`src/rtl/tm1638_spi_arbiter.sv`:
```
// tm1638_spi_arbiter
//   Shares one TM1638 SPI command FIFO between NUM_REQ word-stream requesters.
//   Whole packets are granted (i_Req_Last marks the final word), with round-robin
//   selection between packets. Accepted words reach o_Data/o_Write one cycle later.
//   Non-granted requesters always see o_Req_Full=1.
// Ports
//   i_Clk, i_Rst            clock, asynchronous active-low reset
//   i_Req_Data/Write/Last   per-requester word, valid, end-of-packet
//   o_Req_Full              per-requester back-pressure
//   i_SPI_FIFO_Full         downstream FIFO almost-full
//   o_Data, o_Write         word and write strobe to the SPI FIFO
//   o_Err_Overlong          sticky flag: a packet hit MAX_WORDS without Last
//   o_Diag_State/Grant      0=IDLE 1=BUSY, current/last granted requester
module tm1638_spi_arbiter #(
  parameter int NUM_REQ   = 2,
  parameter int DATA_W    = 18,
  parameter int MAX_WORDS = 32,
  localparam int GW       = (NUM_REQ > 1) ? $clog2(NUM_REQ) : 1
) (
  input  logic                      i_Clk,
  input  logic                      i_Rst,
  input  logic [NUM_REQ*DATA_W-1:0] i_Req_Data,
  input  logic [NUM_REQ-1:0]        i_Req_Write,
  input  logic [NUM_REQ-1:0]        i_Req_Last,
  output logic [NUM_REQ-1:0]        o_Req_Full,
  input  logic                      i_SPI_FIFO_Full,
  output logic [DATA_W-1:0]         o_Data,
  output logic                      o_Write,
  output logic                      o_Err_Overlong,
  output logic                      o_Diag_State,
  output logic [GW-1:0]             o_Diag_Grant
);

  typedef enum logic {IDLE = 1'b0, BUSY = 1'b1} state_t;

  state_t              state, state_nx;
  logic [GW-1:0]       grant, grant_nx;
  logic [GW-1:0]       rr_ptr, rr_ptr_nx;
  logic [GW-1:0]       grant_inc;
  logic [GW-1:0]       pick;
  logic                found;
  logic [7:0]          cnt, cnt_nx;
  logic [DATA_W-1:0]   data_nx;
  logic                write_nx;
  logic                err_nx;
  logic [DATA_W-1:0]   grant_word;
  logic                accept;

  assign grant_word = i_Req_Data[int'(grant)*DATA_W +: DATA_W];
  assign accept     = (state == BUSY) & i_Req_Write[grant] & ~i_SPI_FIFO_Full;
  assign grant_inc  = (int'(grant) == NUM_REQ-1) ? '0 : grant + 1'b1;

  // Round-robin search: first writing requester at or above rr_ptr, wrapping.
  always_comb begin
    found = 1'b0;
    pick  = '0;
    for (int unsigned i = 0; i < NUM_REQ; i++) begin
      if (!found && i_Req_Write[(int'(rr_ptr) + i) % NUM_REQ]) begin
        found = 1'b1;
        pick  = GW'((int'(rr_ptr) + i) % NUM_REQ);
      end
    end
  end

  always_comb begin
    state_nx   = state;
    grant_nx   = grant;
    rr_ptr_nx  = rr_ptr;
    cnt_nx     = cnt;
    data_nx    = o_Data;
    write_nx   = 1'b0;
    err_nx     = o_Err_Overlong;
    o_Req_Full = '1;
    case (state)
      IDLE: begin
        if (found) begin
          grant_nx = pick;
          cnt_nx   = '0;
          state_nx = BUSY;
        end
      end
      BUSY: begin
        o_Req_Full[grant] = i_SPI_FIFO_Full;
        if (accept) begin
          data_nx  = grant_word;
          write_nx = 1'b1;
          cnt_nx   = cnt + 8'd1;
          if (i_Req_Last[grant]) begin
            state_nx  = IDLE;
            rr_ptr_nx = grant_inc;
          end else if (cnt == 8'(MAX_WORDS-1)) begin
            // Overlong packet: forward this word, then release the grant.
            err_nx    = 1'b1;
            state_nx  = IDLE;
            rr_ptr_nx = grant_inc;
          end
        end
      end
      default: state_nx = IDLE;
    endcase
  end

  always_ff @(posedge i_Clk or negedge i_Rst) begin
    if (!i_Rst) begin
      state          <= IDLE;
      grant          <= '0;
      rr_ptr         <= '0;
      cnt            <= '0;
      o_Data         <= '0;
      o_Write        <= 1'b0;
      o_Err_Overlong <= 1'b0;
    end else begin
      state          <= state_nx;
      grant          <= grant_nx;
      rr_ptr         <= rr_ptr_nx;
      cnt            <= cnt_nx;
      o_Data         <= data_nx;
      o_Write        <= write_nx;
      o_Err_Overlong <= err_nx;
    end
  end

  assign o_Diag_State = (state == BUSY);
  assign o_Diag_Grant = grant;

endmodule
```
`config.mk`:
```
export PLATFORM = ihp-sg13g2
export DESIGN_NAME = tm1638_spi_arbiter
export DESIGN_NICKNAME = d
export VERILOG_FILES = /design/src/rtl/tm1638_spi_arbiter.sv
export SDC_FILE = /design/constraint.sdc
export NUM_CORES = 1
export LEC_CHECK = 0
export ABC_CLOCK_PERIOD_IN_PS = 1290
export BUFFER_PORTS_ARGS = -buffer_cell sg13g2_buf_2
export CORE_MARGIN = 30
export CORE_UTILIZATION = 29
export DETAILED_ROUTE_END_ITERATION = 6
export GPL_TIMING_DRIVEN = 0
export PLACE_DENSITY = 0.64
export SYNTH_ARGS = -nofsm -noshare
export SYNTH_HDL_FRONTEND = slang
export SYNTH_SLANG_ARGS = --single-unit
export TNS_END_PERCENT = 30
```
`constraint.sdc`:
```
create_clock -name i_Clk -period 1.29 [get_ports i_Clk]
set_input_delay 0.1935 -clock i_Clk [delete_from_list [all_inputs] [get_ports i_Clk]]
set_output_delay 0.1935 -clock i_Clk [all_outputs]
set_load 0.01 [all_outputs]
```
After elaboration in Yosys (flattened, before gate mapping)
Index checks and enable logic that the tools add are counted.
{"block": "totals", "regBits": 31, "latchBits": 0, "ramBits": 0, "romBits": 0, "in_bits": 43, "out_inout_bits": 24, "memories": 0}
{"block": "classes", "add_sub_neg": 3, "multipliers": 1, "n_div": 0, "order_cmp": 4, "n_eq_ne": 3, "shift": 1, "n_mux": 28, "bitwise": 7, "reduce_logical": 9}
{"op": "36-bit by 7-bit variable part select with 18-bit output", "count": 1}
{"op": "1-bit 2-to-1 mux", "count": 22}
{"op": "8-bit 2-to-1 mux", "count": 2}
{"op": "8-bit one-hot mux with 2 select lines", "count": 1}
{"op": "8-bit by 1-bit adder with 8-bit output, second input constant", "count": 1}
{"op": "8-bit by 5-bit equality test with 1-bit output, second input constant", "count": 1}
{"op": "1-bit by 2-bit less-than comparator with 1-bit output, second input constant", "count": 3}
{"op": "2-bit AND reduction", "count": 3}
{"op": "1-bit by 4-bit multiplier with 5-bit output, second input constant", "count": 1}
{"op": "4-bit AND reduction", "count": 1}
{"op": "1-bit NOT", "count": 3}
{"op": "3-bit AND reduction", "count": 1}
{"op": "1-bit adder, second input constant", "count": 2}
{"op": "1-bit bitwise AND", "count": 2}
{"op": "1-bit logical AND", "count": 2}
{"op": "2-bit 2-to-1 mux", "count": 1}
{"op": "2-bit by 1-bit inequality test with 1-bit output, second input constant", "count": 1}
{"op": "2-bit inequality test, second input constant", "count": 1}
{"op": "2-bit NOT", "count": 1}
{"op": "2-bit bitwise OR", "count": 1}
{"op": "1-bit one-hot mux with 2 select lines", "count": 1}
{"op": "2-bit nonzero test", "count": 1}
{"op": "1-bit demux with 1-bit select", "count": 1}
{"op": "1-bit >= comparator, second input constant", "count": 1}
{"op": "1-bit zero test", "count": 1}

Longest topological paths before layout
Gate-level depths: netlist of run 1.
{"block": "logic_depth", "depth_word": 8, "mapped_depth": 5, "depth_no_buf": 5}

Worst setup path after synthesis of run 1
Ideal clock, no wire load.
{"block": "synth_timing", "path_kind": "reg2reg", "from": "register state, in the netlist o_Diag_State", "to": "register cnt[7]", "t_arrival_ns": 0.928, "required_ns": 1.168, "slack_ns": 0.240, "stages_incl_launch_ff": 5, "n_path_buf": 0, "period_less_slack_ns": 1.050, "path_cell_list": "dfrbpq_1 -> nor2b_2 -> nand4_1 -> nor3_2 -> mux2_1"}
{"block": "synth_via", "elab_chain_cells": 4, "word_cells_on_any_way": 7, "classes_between": "eq/ne (2); mux (1); bitwise (3); reduce/logical (1)"}
{"element": "start: declaration", "line": "36", "rtl": "state_t state, state_nx;"}
{"element": "start signal: assignment", "line": "113", "rtl": "state <= state_nx;"}
{"element": "1-bit bitwise AND (2 in series)", "line": "50", "rtl": "assign accept = (state == BUSY) & i_Req_Write[grant] & ~i_SPI_FIFO_Full;"}
{"element": "2-bit by 1-bit inequality test with 1-bit output (no line)"}
{"element": "2-bit AND reduction (no line)"}
{"element": "end signal: assignment", "line": "116", "rtl": "cnt <= cnt_nx;"}
{"element": "end: declaration", "line": "42", "rtl": "logic [7:0] cnt, cnt_nx;"}
Several ways; a longest one is shown, not always the timed one.
A chain may end at the register's enable or synchronous reset.

Final worst setup path of run 1
{"block": "layout_timing", "from": "register cnt[0]", "to": "register cnt[7]"}
{"block": "layout_via", "elab_chain_cells": 3}
{"element": "8-bit by 1-bit adder with 8-bit output", "line": "87", "rtl": "cnt_nx = cnt + 8'd1;"}
{"element": "8-bit 2-to-1 mux", "line": "84", "rtl": "if (accept) begin"}
{"element": "8-bit one-hot mux with 2 select lines", "line": "74", "rtl": "case (state)"}
Every way passes these cells. The select of a mux whose other input is x is not followed.

==> metrics.md, run 1 <==
| Metric | Value |
|---|---|
| Clock-pin slew on the worst setup and hold paths | `0.04 ns` |
| Placed cell areas | `3418 sq um` |
| Layout fillers | `599` |
| I/O pin count | `67` |
| Die H | `156.9 um` |
| Fin util | `39.10%` |
| Area of the multi-input gates | `1094 sq um` |
| Design Area, Final | `3565 sq um` |
| CTS max path bufs | `2` |
| Overflow after GRT | `0` |
| Rows | `25` |
| Wire per inst | `28.18 um` |
| Pre-antenna DRT Iters | `4` |
| Syn nets | `210` |
| Outcome | `complete, no violations` |
| RSZ-0062 raised after global routing | `false` |
| Max IR drop VDD | `8.972 mV` |
| DRT Wirelength | `7.241 mm` |
| Pwr Density | `957.0 nW/um^2` |
| Register Area | `1519 sq um` |
| Mean Syn Cell Area | `16.32 sq um` |
| Final Max Slew Viols | `0` |
| Yosys top cell area share | `55.73%` |
| Leading area contributor after synthesis | `dfrbpq_1` |
| Most common cell in the synthesized netlist | `dfrbpq_1` |
| #FFs+latches synth | `31` |
| Worst path cell trace | `and4_2 > nand4_1 > nor3_2 > mux2_1` |
| CTS Root Buffer Type | `buf_4` |
| WL Metal4 | `106 um` |
| Synth unique cells | `19` |
| Worst-Skew Late Latency | `0.22 ns` |
| Primary FF master, synth | `dfrbpq_1` |
| RePlAce Congestion | `0.5491` |
| Worst slew pin tran | `0.3310 ns` |
| Antenna violations before repair | `0` |
| DR iter-0 viols | `41` |
| # hold bufs at CTS | `0` |
| IO Port Bufs | `66` |
| Pre-CTS setup slack | `0.05438 ns` |
| Core area | `9117 sq um` |
| H-tree depth | `3` |
| Post-layout nets | `301` |
| Vias in the first global route | `1504` |
| Metal2 wire length | `3.888 mm` |
| Final hold violations | `0` |
| Die width | `156.9 um` |
| Mapped Area | `2725 sq um` |
| Die area | `24630 sq um` |
| Max Freq | `837.6 MHz` |
| CP max-delay cell | `nand4_1` |
| Synth top area cells | `dfrbpq_1 (56%), a21oi_1 (8.3%), o21ai_1 (8.3%)` |
| Crit-path max cell delay | `0.30 ns` |
| Slew headroom | `86.80%` |
| Crit path arrival time | `1.30 ns` |
| Syn. warnings | `1` |
| N_diodes | `0` |
| CP Max Fanout | `6` |
| Starting Density | `29.89%` |
| Total track usage | `4.136%` |
| Vias/cell | `5.416` |
| Final-report setup violation count | `0` |
| TNS Setup | `0 ns` |
| Hold WS | `0.1869 ns` |
| CTS tree | `built` |
| CTS sink count | `31` |
| Crit Path Category | `reg2reg` |
| Sequential share of the synthesized area | `55.73%` |
| Syn Inst Count | `167` |
| Hold Path Class | `in2reg` |
| Crit path launch type | `register` |
| Clk_skew | `0.003304 ns` |
| Final period util | `92.55%` |
| First-pass GRT wire length | `10.58 mm` |
| Tap cells | `0` |
| Area Growth Syn to Fin | `30.83%` |
| Final WS setup | `0.09609 ns` |
| HPWL Detailed | `6.142 mm` |
| Num CTS Buffers | `9` |
| ANT nets after route | `0` |
| Vias | `1392` |
| Metal3 WL post-DR | `3.247 mm` |
| Leak | `363.5 nW` |
| Tmin final | `1.194 ns` |
| Maxcap violations | `0` |
| Max-fanout violation count | `0` |
| Worst endpoint required time | `1.39 ns` |
| Crit end category | `register` |
| Commonest cells in the netlist | `dfrbpq_1 (31), a21oi_1 (25), o21ai_1 (25), nand2_1 (23), and2_1 (19)` |
| Largest net degree at the start of global routing | `9` |
| DRC Markers | `0` |
| Layout cell share with drive strength beyond 1 | `31.52%` |
==> report_power, final <==
| group | switching (mW) | internal (mW) |
|---|---|---|
| Combinational | 0.580 | 0.442 |
| Clock | 0.215 | 0.257 |
| Sequential | 0.139 | 1.78 |
==> registers in the layout, summed over array words and instances (netlist names) <==
name,flops
o_Data,18
cnt,8
o_Diag_Grant,1
o_Diag_State,1
o_Err_Overlong,1
o_Write,1
rr_ptr,1
==> per-layer routing <==
layer   part of all wire (%)  track usage [%]  vias to the layer above
Metal3                    45            6.783                       17
Metal1                     -                -                      777
Metal2                    54            10.12                      598
Metal4                   1.5                0                        0
Metal5                     0                0                        -
==> metrics by stage <==
step                power, mW  std cells
finish                  3.412        257
global route            3.646        257
CTS                     3.460        256
detailed placement      2.984        246
global placement        2.912        233
floorplan               2.454        167
==> final cells by class <==
| type | instances | share of cell area (%) |
|---|---|---|
| Inverter | 10 | 1.527 |
| Timing Repair Buffer | 80 | 19.75 |
| Clock inverter | 1 | 0.1527 |
| Sequential cell | 31 | 42.60 |
| Multi-Input combinational cell | 118 | 30.69 |
| Clock buffer | 9 | 3.664 |
| Buffer | 8 | 1.628 |
==> cell usage in the layout (no fill, tap or decap) <==
master	netlist	routed
buf_2	0	68
dfrbpq_1	31	31
o21ai_1	25	25
a21oi_1	25	25
nand2_1	23	23
buf_1	8	20
and2_1	19	19
inv_1	10	11
buf_4	0	9
nand3_1	5	5
nor2_1	5	5
mux2_1	4	4
nand4_1	4	4
nor2b_2	1	1
nand2_2	1	1
and4_2	1	1
nor3_1	1	1
or3_1	1	1
a221oi_1	1	1
a22oi_1	1	1
nor3_2	1	1
==> logic make-up (layout without fill, tap and decap cells) <==
group                  after synthesis  after routing  synth area share, %
AOI/OAI and AO/OA                   52             52                17.58
buffers and inverters               18            108                4.128
DFF                                 31             31                55.73
muxes                                4              4                2.663
and+or+nand+nor                     62             62                19.91
==> worst max-delay path, delay by kind of cell (launching register included) <==
kind,cells,cell delay (ns)
DFF,1,0.24
muxes,1,0.18
and+or+nand+nor,3,0.67
==> what timing repair did <==
action                                 in CTS  in global routing
setup buffers                               0                  1
endpoints found under the hold margin       0                  0
setup endpoints to repair                   0                  3
gates resized for setup                     0                  2
==> worst paths after layout <==
check,from,to,slack (ns),cells after the start
min in group asynchronous,i_Rst,o_Write,0.29,2
setup reg to reg,cnt[0],cnt[7],0.1,4
setup / recovery,cnt[0],cnt[7],0.1,4
hold reg to reg,o_Err_Overlong,o_Err_Overlong,0.28,2
max in group asynchronous,i_Rst,o_Data[5],0.44,4
hold / removal,i_Req_Write[1],o_Diag_Grant,0.19,3
Power figures use the tool's default switching activity.
==> run 2: changes to the inputs <==
ABC_AREA = 1   (was default)
CORE_UTILIZATION = 45   (was 29)
PLACE_DENSITY = 0.86   (was 0.64)
SKIP_LAST_GASP = 1   (was default)
==> run 2 against run 1 <==
Net effect:
- non-clock buffer count grew 10
- clock skew is essentially flat
- worst setup slack lost 0.0035 ns
- maximum frequency shrank 0.29%
- combinational power grew 25%
- first-iteration DRC count shrank 9.8%
- sequential share of layout area shrank 2.7 points
- critical path type unchanged
==> metrics.md, run 2 <==
| Metric | Value |
|---|---|
| Syn. warnings | `1 (unchanged)` |
| Max IR drop VDD | `11.17 mV (+24%)` |
| Final WS setup | `0.09261 ns (-0.003483 ns)` |
| Max Freq | `835.2 MHz (-0.29%)` |
| TNS Setup | `0 ns (unchanged)` |
| Mapped Area | `2856 sq um (+4.8%)` |
| Clock-pin slew on the worst setup and hold paths | `0.04 ns (about the same)` |
| Worst endpoint required time | `1.38 ns (about the same)` |
| Die area | `19510 sq um (-21%)` |
| Total power | `3.673 mW (+7.7%)` |
| Crit path launch type | `register` |
| N_diodes | `0 (unchanged)` |
| RSZ-0062 raised after global routing | `true` |
| CTS Root Buffer Type | `buf_4` |
| Inst Count DP | `262 (+6.5%)` |
| Starting Density | `45.43% (+16 points)` |
| Tmin final | `1.197 ns (+0.003483 ns)` |
| Pre-antenna DRT Iters | `4 (unchanged)` |
| Max-fanout violation count | `0 (unchanged)` |
| Post-layout nets | `324 (+7.6%)` |
| IO Port Bufs | `66 (unchanged)` |
| Sequential share of the synthesized area | `53.18% (-2.5 points)` |
| HPWL Detailed | `5.911 mm (-3.8%)` |
| Worst-Skew Late Latency | `0.21 ns (about the same)` |
| CP Max Fanout | `8 (+2)` |
| Leak | `178.4 nW (-51%)` |
| Slew headroom | `90.57% (+3.8 points)` |
| RePlAce Congestion | `0.5382 (-2.0%)` |
| Synth top area cells | `dfrbpq_1 (53%), o21ai_1 (8.3%), a21oi_1 (7.3%)` |
| Worst slew pin tran | `0.2364 ns (-0.09460 ns)` |
| Tap cells | `0 (unchanged)` |
| Syn Inst Count | `182 (+9.0%)` |
| Most common cell in the synthesized netlist | `dfrbpq_1` |
| Pre-CTS setup slack | `-0.2957 ns (-0.3501 ns)` |
| Commonest non-fill, non-tap cell in the layout | `buf_2` |
| Syn nets | `225 (+7.1%)` |
| Vias in the first global route | `1517 (+0.86%)` |
| Area Growth Syn to Fin | `33.48%` |
| Crit Path Category | `reg2reg` |
| Maxcap violations | `0 (unchanged)` |
| DRC Markers | `0 (unchanged)` |
| Final hold violations | `0 (unchanged)` |
| Final period util | `92.82% (+0.27 points)` |
| Core area | `6287 sq um (-31%)` |
| ANT nets after route | `0 (unchanged)` |
| Die width | `139.7 um (-11%)` |
| DRT Wirelength | `7.252 mm (+0.15%)` |
| Crit end category | `register` |
| Wire per inst | `25.90 um (-8.1%)` |
| # hold bufs at CTS | `0 (unchanged)` |
| Vias/cell | `5.257 (-2.9%)` |
| DR iter-0 viols | `37 (-9.8%)` |
| Num CTS Buffers | `9 (unchanged)` |
| Rows | `21 (-16%)` |
| Primary FF master, synth | `dfrbpq_1` |
| Commonest cells in the netlist | `dfrbpq_1 (31), nor2_1 (27), o21ai_1 (26), a21oi_1 (23), nand2b_1 (20)` |
| Yosys top cell area share | `53.18% (-2.5 points)` |
| Antenna violations before repair | `0 (unchanged)` |
| Largest register by flop count | `o_Data` |
| Hold Path Class | `in2reg` |
| Overflow after GRT | `0 (unchanged)` |
| Vias | `1472 (+5.7%)` |
| Pwr Density | `963.5 nW/um^2 (+0.68%)` |
| Clk_skew | `0.003040 ns (-0.0002645 ns)` |
| Total track usage | `4.983% (+0.85 points)` |
| Die H | `139.7 um (-11%)` |
| Max FFs per register | `18 (unchanged)` |
| CTS tree | `built` |
| Mean Syn Cell Area | `15.69 sq um (-3.8%)` |
| Final-report setup violation count | `0 (unchanged)` |
| Most frequent cells in the layout | `buf_2 (74), dfrbpq_1 (29), o21ai_1 (26), nor2_1 (26), a21oi_1 (21)` |
| Outcome | `complete, no violations` |
| Regs by FF count | `o_Data (18), cnt (8)` |
| I/O pin count | `67 (unchanged)` |
| H-tree depth | `3 (unchanged)` |
| Final Max Slew Viols | `0 (unchanged)` |
| Non-filler instance count after layout | `280 (+8.9%)` |
| First-pass GRT wire length | `10.48 mm (-1.0%)` |
| Largest net degree at the start of global routing | `9 (unchanged)` |
| Crit path arrival time | `1.29 ns (about the same)` |
| Leading area contributor after synthesis | `dfrbpq_1` |
| CTS sink count | `31 (unchanged)` |
| CTS max path bufs | `2 (unchanged)` |
| Layout cell share with drive strength beyond 1 | `36.43% (+4.9 points)` |
| #FFs+latches synth | `31 (unchanged)` |
| Synth unique cells | `18 (-1)` |
run 2: cell type report:
cell class              count  area (sq um)
multi-input cells         131          1143
plain buffers              10         157.9
clock buffers               9         130.6
fillers                   352          2475
flip-flops and latches     31          1522
inverters                  10         54.43
repair buffers             88         798.3
clock inverters             1         5.443
run 2: repair_timing:
item	4_1_cts	5_1_grt
setup buffers	6	3
pin swaps	3	3
setup endpoints to repair	20	23
resized for setup	6	12
run 2: final timing paths:
kind | start | slack, ns | endpoint | cells past startpoint
worst max-delay path | o_Diag_State | 0.09 | o_Data[1] | 10
worst min register to register | o_Err_Overlong | 0.29 | o_Err_Overlong | 1
min in group asynchronous | i_Rst | 0.26 | o_Data[3] | 2
worst max register to register | o_Diag_State | 0.09 | o_Data[1] | 10
max in group asynchronous | i_Rst | 0.52 | cnt[6] | 4
worst min-delay path | i_Req_Write[1] | 0.17 | o_Diag_Grant | 3
run 2: per-stage QoR:
stage / cell area (sq um) / util [%] / hold WS (ns)
2_1_floorplan: 2856 / - / 0.2617
3_3_place_gp: 3455 / 54.95 / 0.2762
3_5_place_dp: 3556 / 56.57 / 0.2748
4_1_cts: 3747 / 59.60 / 0.1593
5_1_grt: 3812 / 60.63 / 0.1587
6_report: 3812 / 60.63 / 0.1710
run 2: power by group:
| part | switching (mW) | internal, mW | total (mW) |
|---|---|---|---|
| Combinational | 0.676 | 0.603 | 1.28 |
| Clock | 0.212 | 0.257 | 0.469 |
| Sequential | 0.134 | 1.79 | 1.92 |
run 2: routing by layer:
| layer | GRT usage, % | routed length [um] | up-vias |
|---|---|---|---|
| Metal5 | 0 | 0 | - |
| Metal4 | 0 | 76 | 0 |
| Metal3 | 8.198 | 3286 | 14 |
| Metal2 | 12.18 | 3889 | 636 |
| Metal1 | - | - | 822 |
run 2: critical path: stages (launching register included):
cell      delay [ns]
dfrbpq_2        0.20
buf_8           0.07
buf_8           0.07
nand4_1         0.10
buf_1           0.10
nand2_2         0.06
buf_8           0.09
buf_4           0.11
buf_8           0.08
buf_2           0.12
a21oi_1         0.08
run 2: kinds of logic (layout without fill, tap and decap cells):
logic type,after synthesis,in the layout,share of synthesized area [%]
AOI/OAI and AO/OA,49,49,15.57
buffers and inverters,20,118,7.433
DFF,31,31,53.18
and+or+nand+nor,82,82,23.82
==> run 3: changes to the inputs <==
ABC_AREA = 0   (was 1)
CELL_PAD_IN_SITES_DETAIL_PLACEMENT = 1   (was default)
CELL_PAD_IN_SITES_GLOBAL_PLACEMENT = 1   (was default)
CORE_UTILIZATION = 37   (was 45)
PLACE_DENSITY = 0.92   (was 0.86)
==> run 3 against run 2 <==
Net effect:
- maximum frequency decreased by 0.45%
- die area increased by 9.0%
- first-iteration DRC count increased by 43%
- sequential power about the same
- combinational power decreased by 20%
- total power decreased by 6.9%
- sequential share of layout area increased by 2.9 points
- utilization decreased by 11 points
- clock power about the same
- critical path type unchanged
- critical endpoint is now cnt[7]
==> metrics.md, run 3 (synthesis gave the netlist of run 1 again) <==
| Metric | Value |
|---|---|
| Outcome | `complete, no violations` |
| CP max-delay cell | `nand4_1` |
| ANT nets after route | `0 (unchanged)` |
| Post-layout nets | `299 (-7.7%)` |
| CTS max path bufs | `2 (unchanged)` |
| Area Growth Syn to Fin | `30.16%` |
| Crit path launch type | `register` |
| FF-to-FF End | `cnt[7]` |
| Sequential share of power | `56.2% (+3.8 points)` |
| Vias in the first global route | `1530 (+0.86%)` |
| Critical Path Stages | `4 (-6)` |
| CTS Root Buffer Type | `buf_4` |
| Worst r2r src | `cnt[0]` |
| Largest net degree at the start of global routing | `9 (unchanged)` |
| Worst path cell trace | `and4_2 > nand4_1 > nor3_2 > mux2_1` |
| Final-report setup violation count | `0 (unchanged)` |
| DRC Markers | `0 (unchanged)` |
| CTS sink count | `31 (unchanged)` |
| # hold bufs at CTS | `0 (unchanged)` |
| Die H | `145.8 um (+4.4%)` |
| RePlAce Congestion | `0.5398 (+0.30%)` |
| R2R Setup Slk | `0.09 ns (about the same)` |
| Final period util | `93.24% (+0.42 points)` |
| DRT Wirelength | `7.326 mm (+1.0%)` |
| Total track usage | `4.780% (-0.20 points)` |
| Final hold violations | `0 (unchanged)` |
| Core area | `7105 sq um (+13%)` |
| Vias/cell | `5.380 (+2.3%)` |
| Setup crit end | `cnt[7]` |
| CP Buf/Inv Count | `0 (-7)` |
| Max Used Layer | `Metal4` |
| Num CTS Buffers | `9 (unchanged)` |
| Layout fillers | `510 (+45%)` |
| I/O pin count | `67 (unchanged)` |
| Crit Path Category | `reg2reg` |
| H-tree depth | `3 (unchanged)` |
| Pwr Density | `963.8 nW/um^2 (about the same)` |
| Largest register by flop count | `o_Data` |
| Pre-CTS setup slack | `0.06442 ns (+0.3601 ns)` |
| Critical Path Source | `cnt[0]` |
| Placed cell areas | `3411 sq um (-4.1%)` |
| Crit end category | `register` |
| Regs by FF count | `o_Data (18), cnt (8)` |
| Tap cells | `0 (unchanged)` |
| Post-CTS Resized | `0 (-6)` |
| Rows | `22 (+4.8%)` |
| CP Max Fanout | `6 (-2)` |
| Psw | `948.2 uW (-7.2%)` |
| R2r worst-path depth | `4 (-6)` |
| Max Freq | `831.4 MHz (-0.45%)` |
| DR iter-0 viols | `53 (+43%)` |
| Leak | `216.0 nW (+21%)` |
| RSZ-0062 raised after global routing | `true` |
| Register Area | `1519 sq um (-0.24%)` |
| Crit path arrival time | `1.30 ns (about the same)` |
| Crit-path max cell delay | `0.29 ns (+0.09 ns)` |
| Internal power | `2.470 mW (-6.8%)` |
| Clk_skew | `0.003946 ns (+0.0009066 ns)` |
| CTS tree | `built` |
| HPWL Detailed | `6.321 mm (+6.9%)` |
| N_diodes | `0 (unchanged)` |
| IO Port Bufs | `66 (unchanged)` |
| Cell family with most CP delay | `simple AND/OR/NAND/NOR gates` |
| Pre-antenna DRT Iters | `4 (unchanged)` |
| Most frequent cells in the layout | `buf_2 (66), dfrbpq_1 (31), o21ai_1 (25), a21oi_1 (25), nand2_1 (23)` |
| First-pass GRT wire length | `10.99 mm (+4.9%)` |
| Starting Density | `38.36% (-7.1 points)` |
| TNS Setup | `0 ns (unchanged)` |
| Max IR drop VDD | `5.632 mV (-50%)` |
| Hold Path Class | `in2async` |
| Maxcap violations | `0 (unchanged)` |
| Final Max Slew Viols | `0 (unchanged)` |
| Clock-pin slew on the worst setup and hold paths | `0.04 ns (about the same)` |
| WL Metal4 | `110 um (+45%)` |
| Die area | `21260 sq um (+9.0%)` |
| Worst-Skew Late Latency | `0.22 ns (about the same)` |
| Metal3 WL post-DR | `3.018 mm (-8.2%)` |
| Max FFs per register | `18 (unchanged)` |
| Max-fanout violation count | `0 (unchanged)` |
| Tmin final | `1.203 ns (+0.005412 ns)` |
| Vias | `1372 (-6.8%)` |
| Final WS setup | `0.08720 ns (-0.005412 ns)` |
| Overflow after GRT | `0 (unchanged)` |
| Worst endpoint required time | `1.39 ns (about the same)` |
| Die width | `145.8 um (+4.4%)` |
| Comb power frac | `30.0% (-4.8 points)` |
| Sw Ratio | `27.74% (-0.095 points)` |
| Worst slew pin tran | `0.3230 ns (+0.08664 ns)` |
| Slew headroom | `87.12% (-3.5 points)` |
| Commonest non-fill, non-tap cell in the layout | `buf_2` |
| Wire per inst | `28.73 um (+11%)` |
| Antenna violations before repair | `0 (unchanged)` |
| Layout cell share with drive strength beyond 1 | `30.98% (-5.4 points)` |
| Metal2 wire length | `4.197 mm (+7.9%)` |
| Clock network power share | `13.8% (+1.0 points)` |
| Area of the multi-input gates | `1094 sq um (-4.3%)` |
| Design Area, Final | `3547 sq um (-6.9%)` |
-- run 3: layout make-up --
cell class | instances | share of cell area [%]
Clock buffer | 9 | 3.683
Timing Repair Buffer | 78 | 19.34
Inverter | 10 | 1.535
Buffer | 8 | 1.637
Clock inverter | 1 | 0.1535
Multi-Input combinational cell | 118 | 30.84
Sequential cell | 31 | 42.81
-- run 3: worst min-delay path by stage --
stage / to / cells after the start
after CTS: o_Err_Overlong / 1
after global placement: o_Data[4] / 2
final: o_Err_Overlong / 1
after detailed placement: o_Data[17] / 2
after global routing: o_Err_Overlong / 1
after floorplan: cnt[2] / 1
-- run 3: per-stage QoR --
| stage | hold slack, ns | total power, mW | utilization (%) | cells |
|---|---|---|---|---|
| CTS | 0.1522 | 3.473 | 49.92 | 255 |
| finish | 0.1558 | 3.419 | 49.92 | 255 |
| global placement | 0.2701 | 2.906 | 46.78 | 233 |
| detailed placement | 0.2746 | 2.997 | 48.01 | 245 |
| floorplan | 0.2818 | 2.454 | - | 167 |
| global route | 0.1380 | 3.645 | 49.92 | 255 |
-- run 3: worst register-to-register path, stage delays in order (launching register included) --
cell	delay, ns
dfrbpq_1	0.24
and4_2	0.24
nand4_1	0.30
nor3_2	0.13
mux2_1	0.18
-- run 3: power groups by stage --
stage | clock network [mW] | logic (mW) | registers (mW)
6_report | 0.472 | 1.03 | 1.92
5_1_grt | 0.526 | 1.17 | 1.94
3_3_place_gp | 0 | 0.985 | 1.92
2_1_floorplan | 0 | 0.492 | 1.96
4_1_cts | 0.488 | 1.06 | 1.92
3_5_place_dp | 0 | 1.06 | 1.94
-- run 3: repair_timing --
item / CTS / global route
hold endpoints to repair: 0 / 0
setup endpoints to repair: 0 / 2
setup buffers: 0 / 0
-- run 3: routing by layer --
metal | vias up | track usage (%)
Metal1 | 769 | -
Metal2 | 579 | 12.38
Metal3 | 24 | 7.304
Metal4 | 0 | 0
Metal5 | - | 0
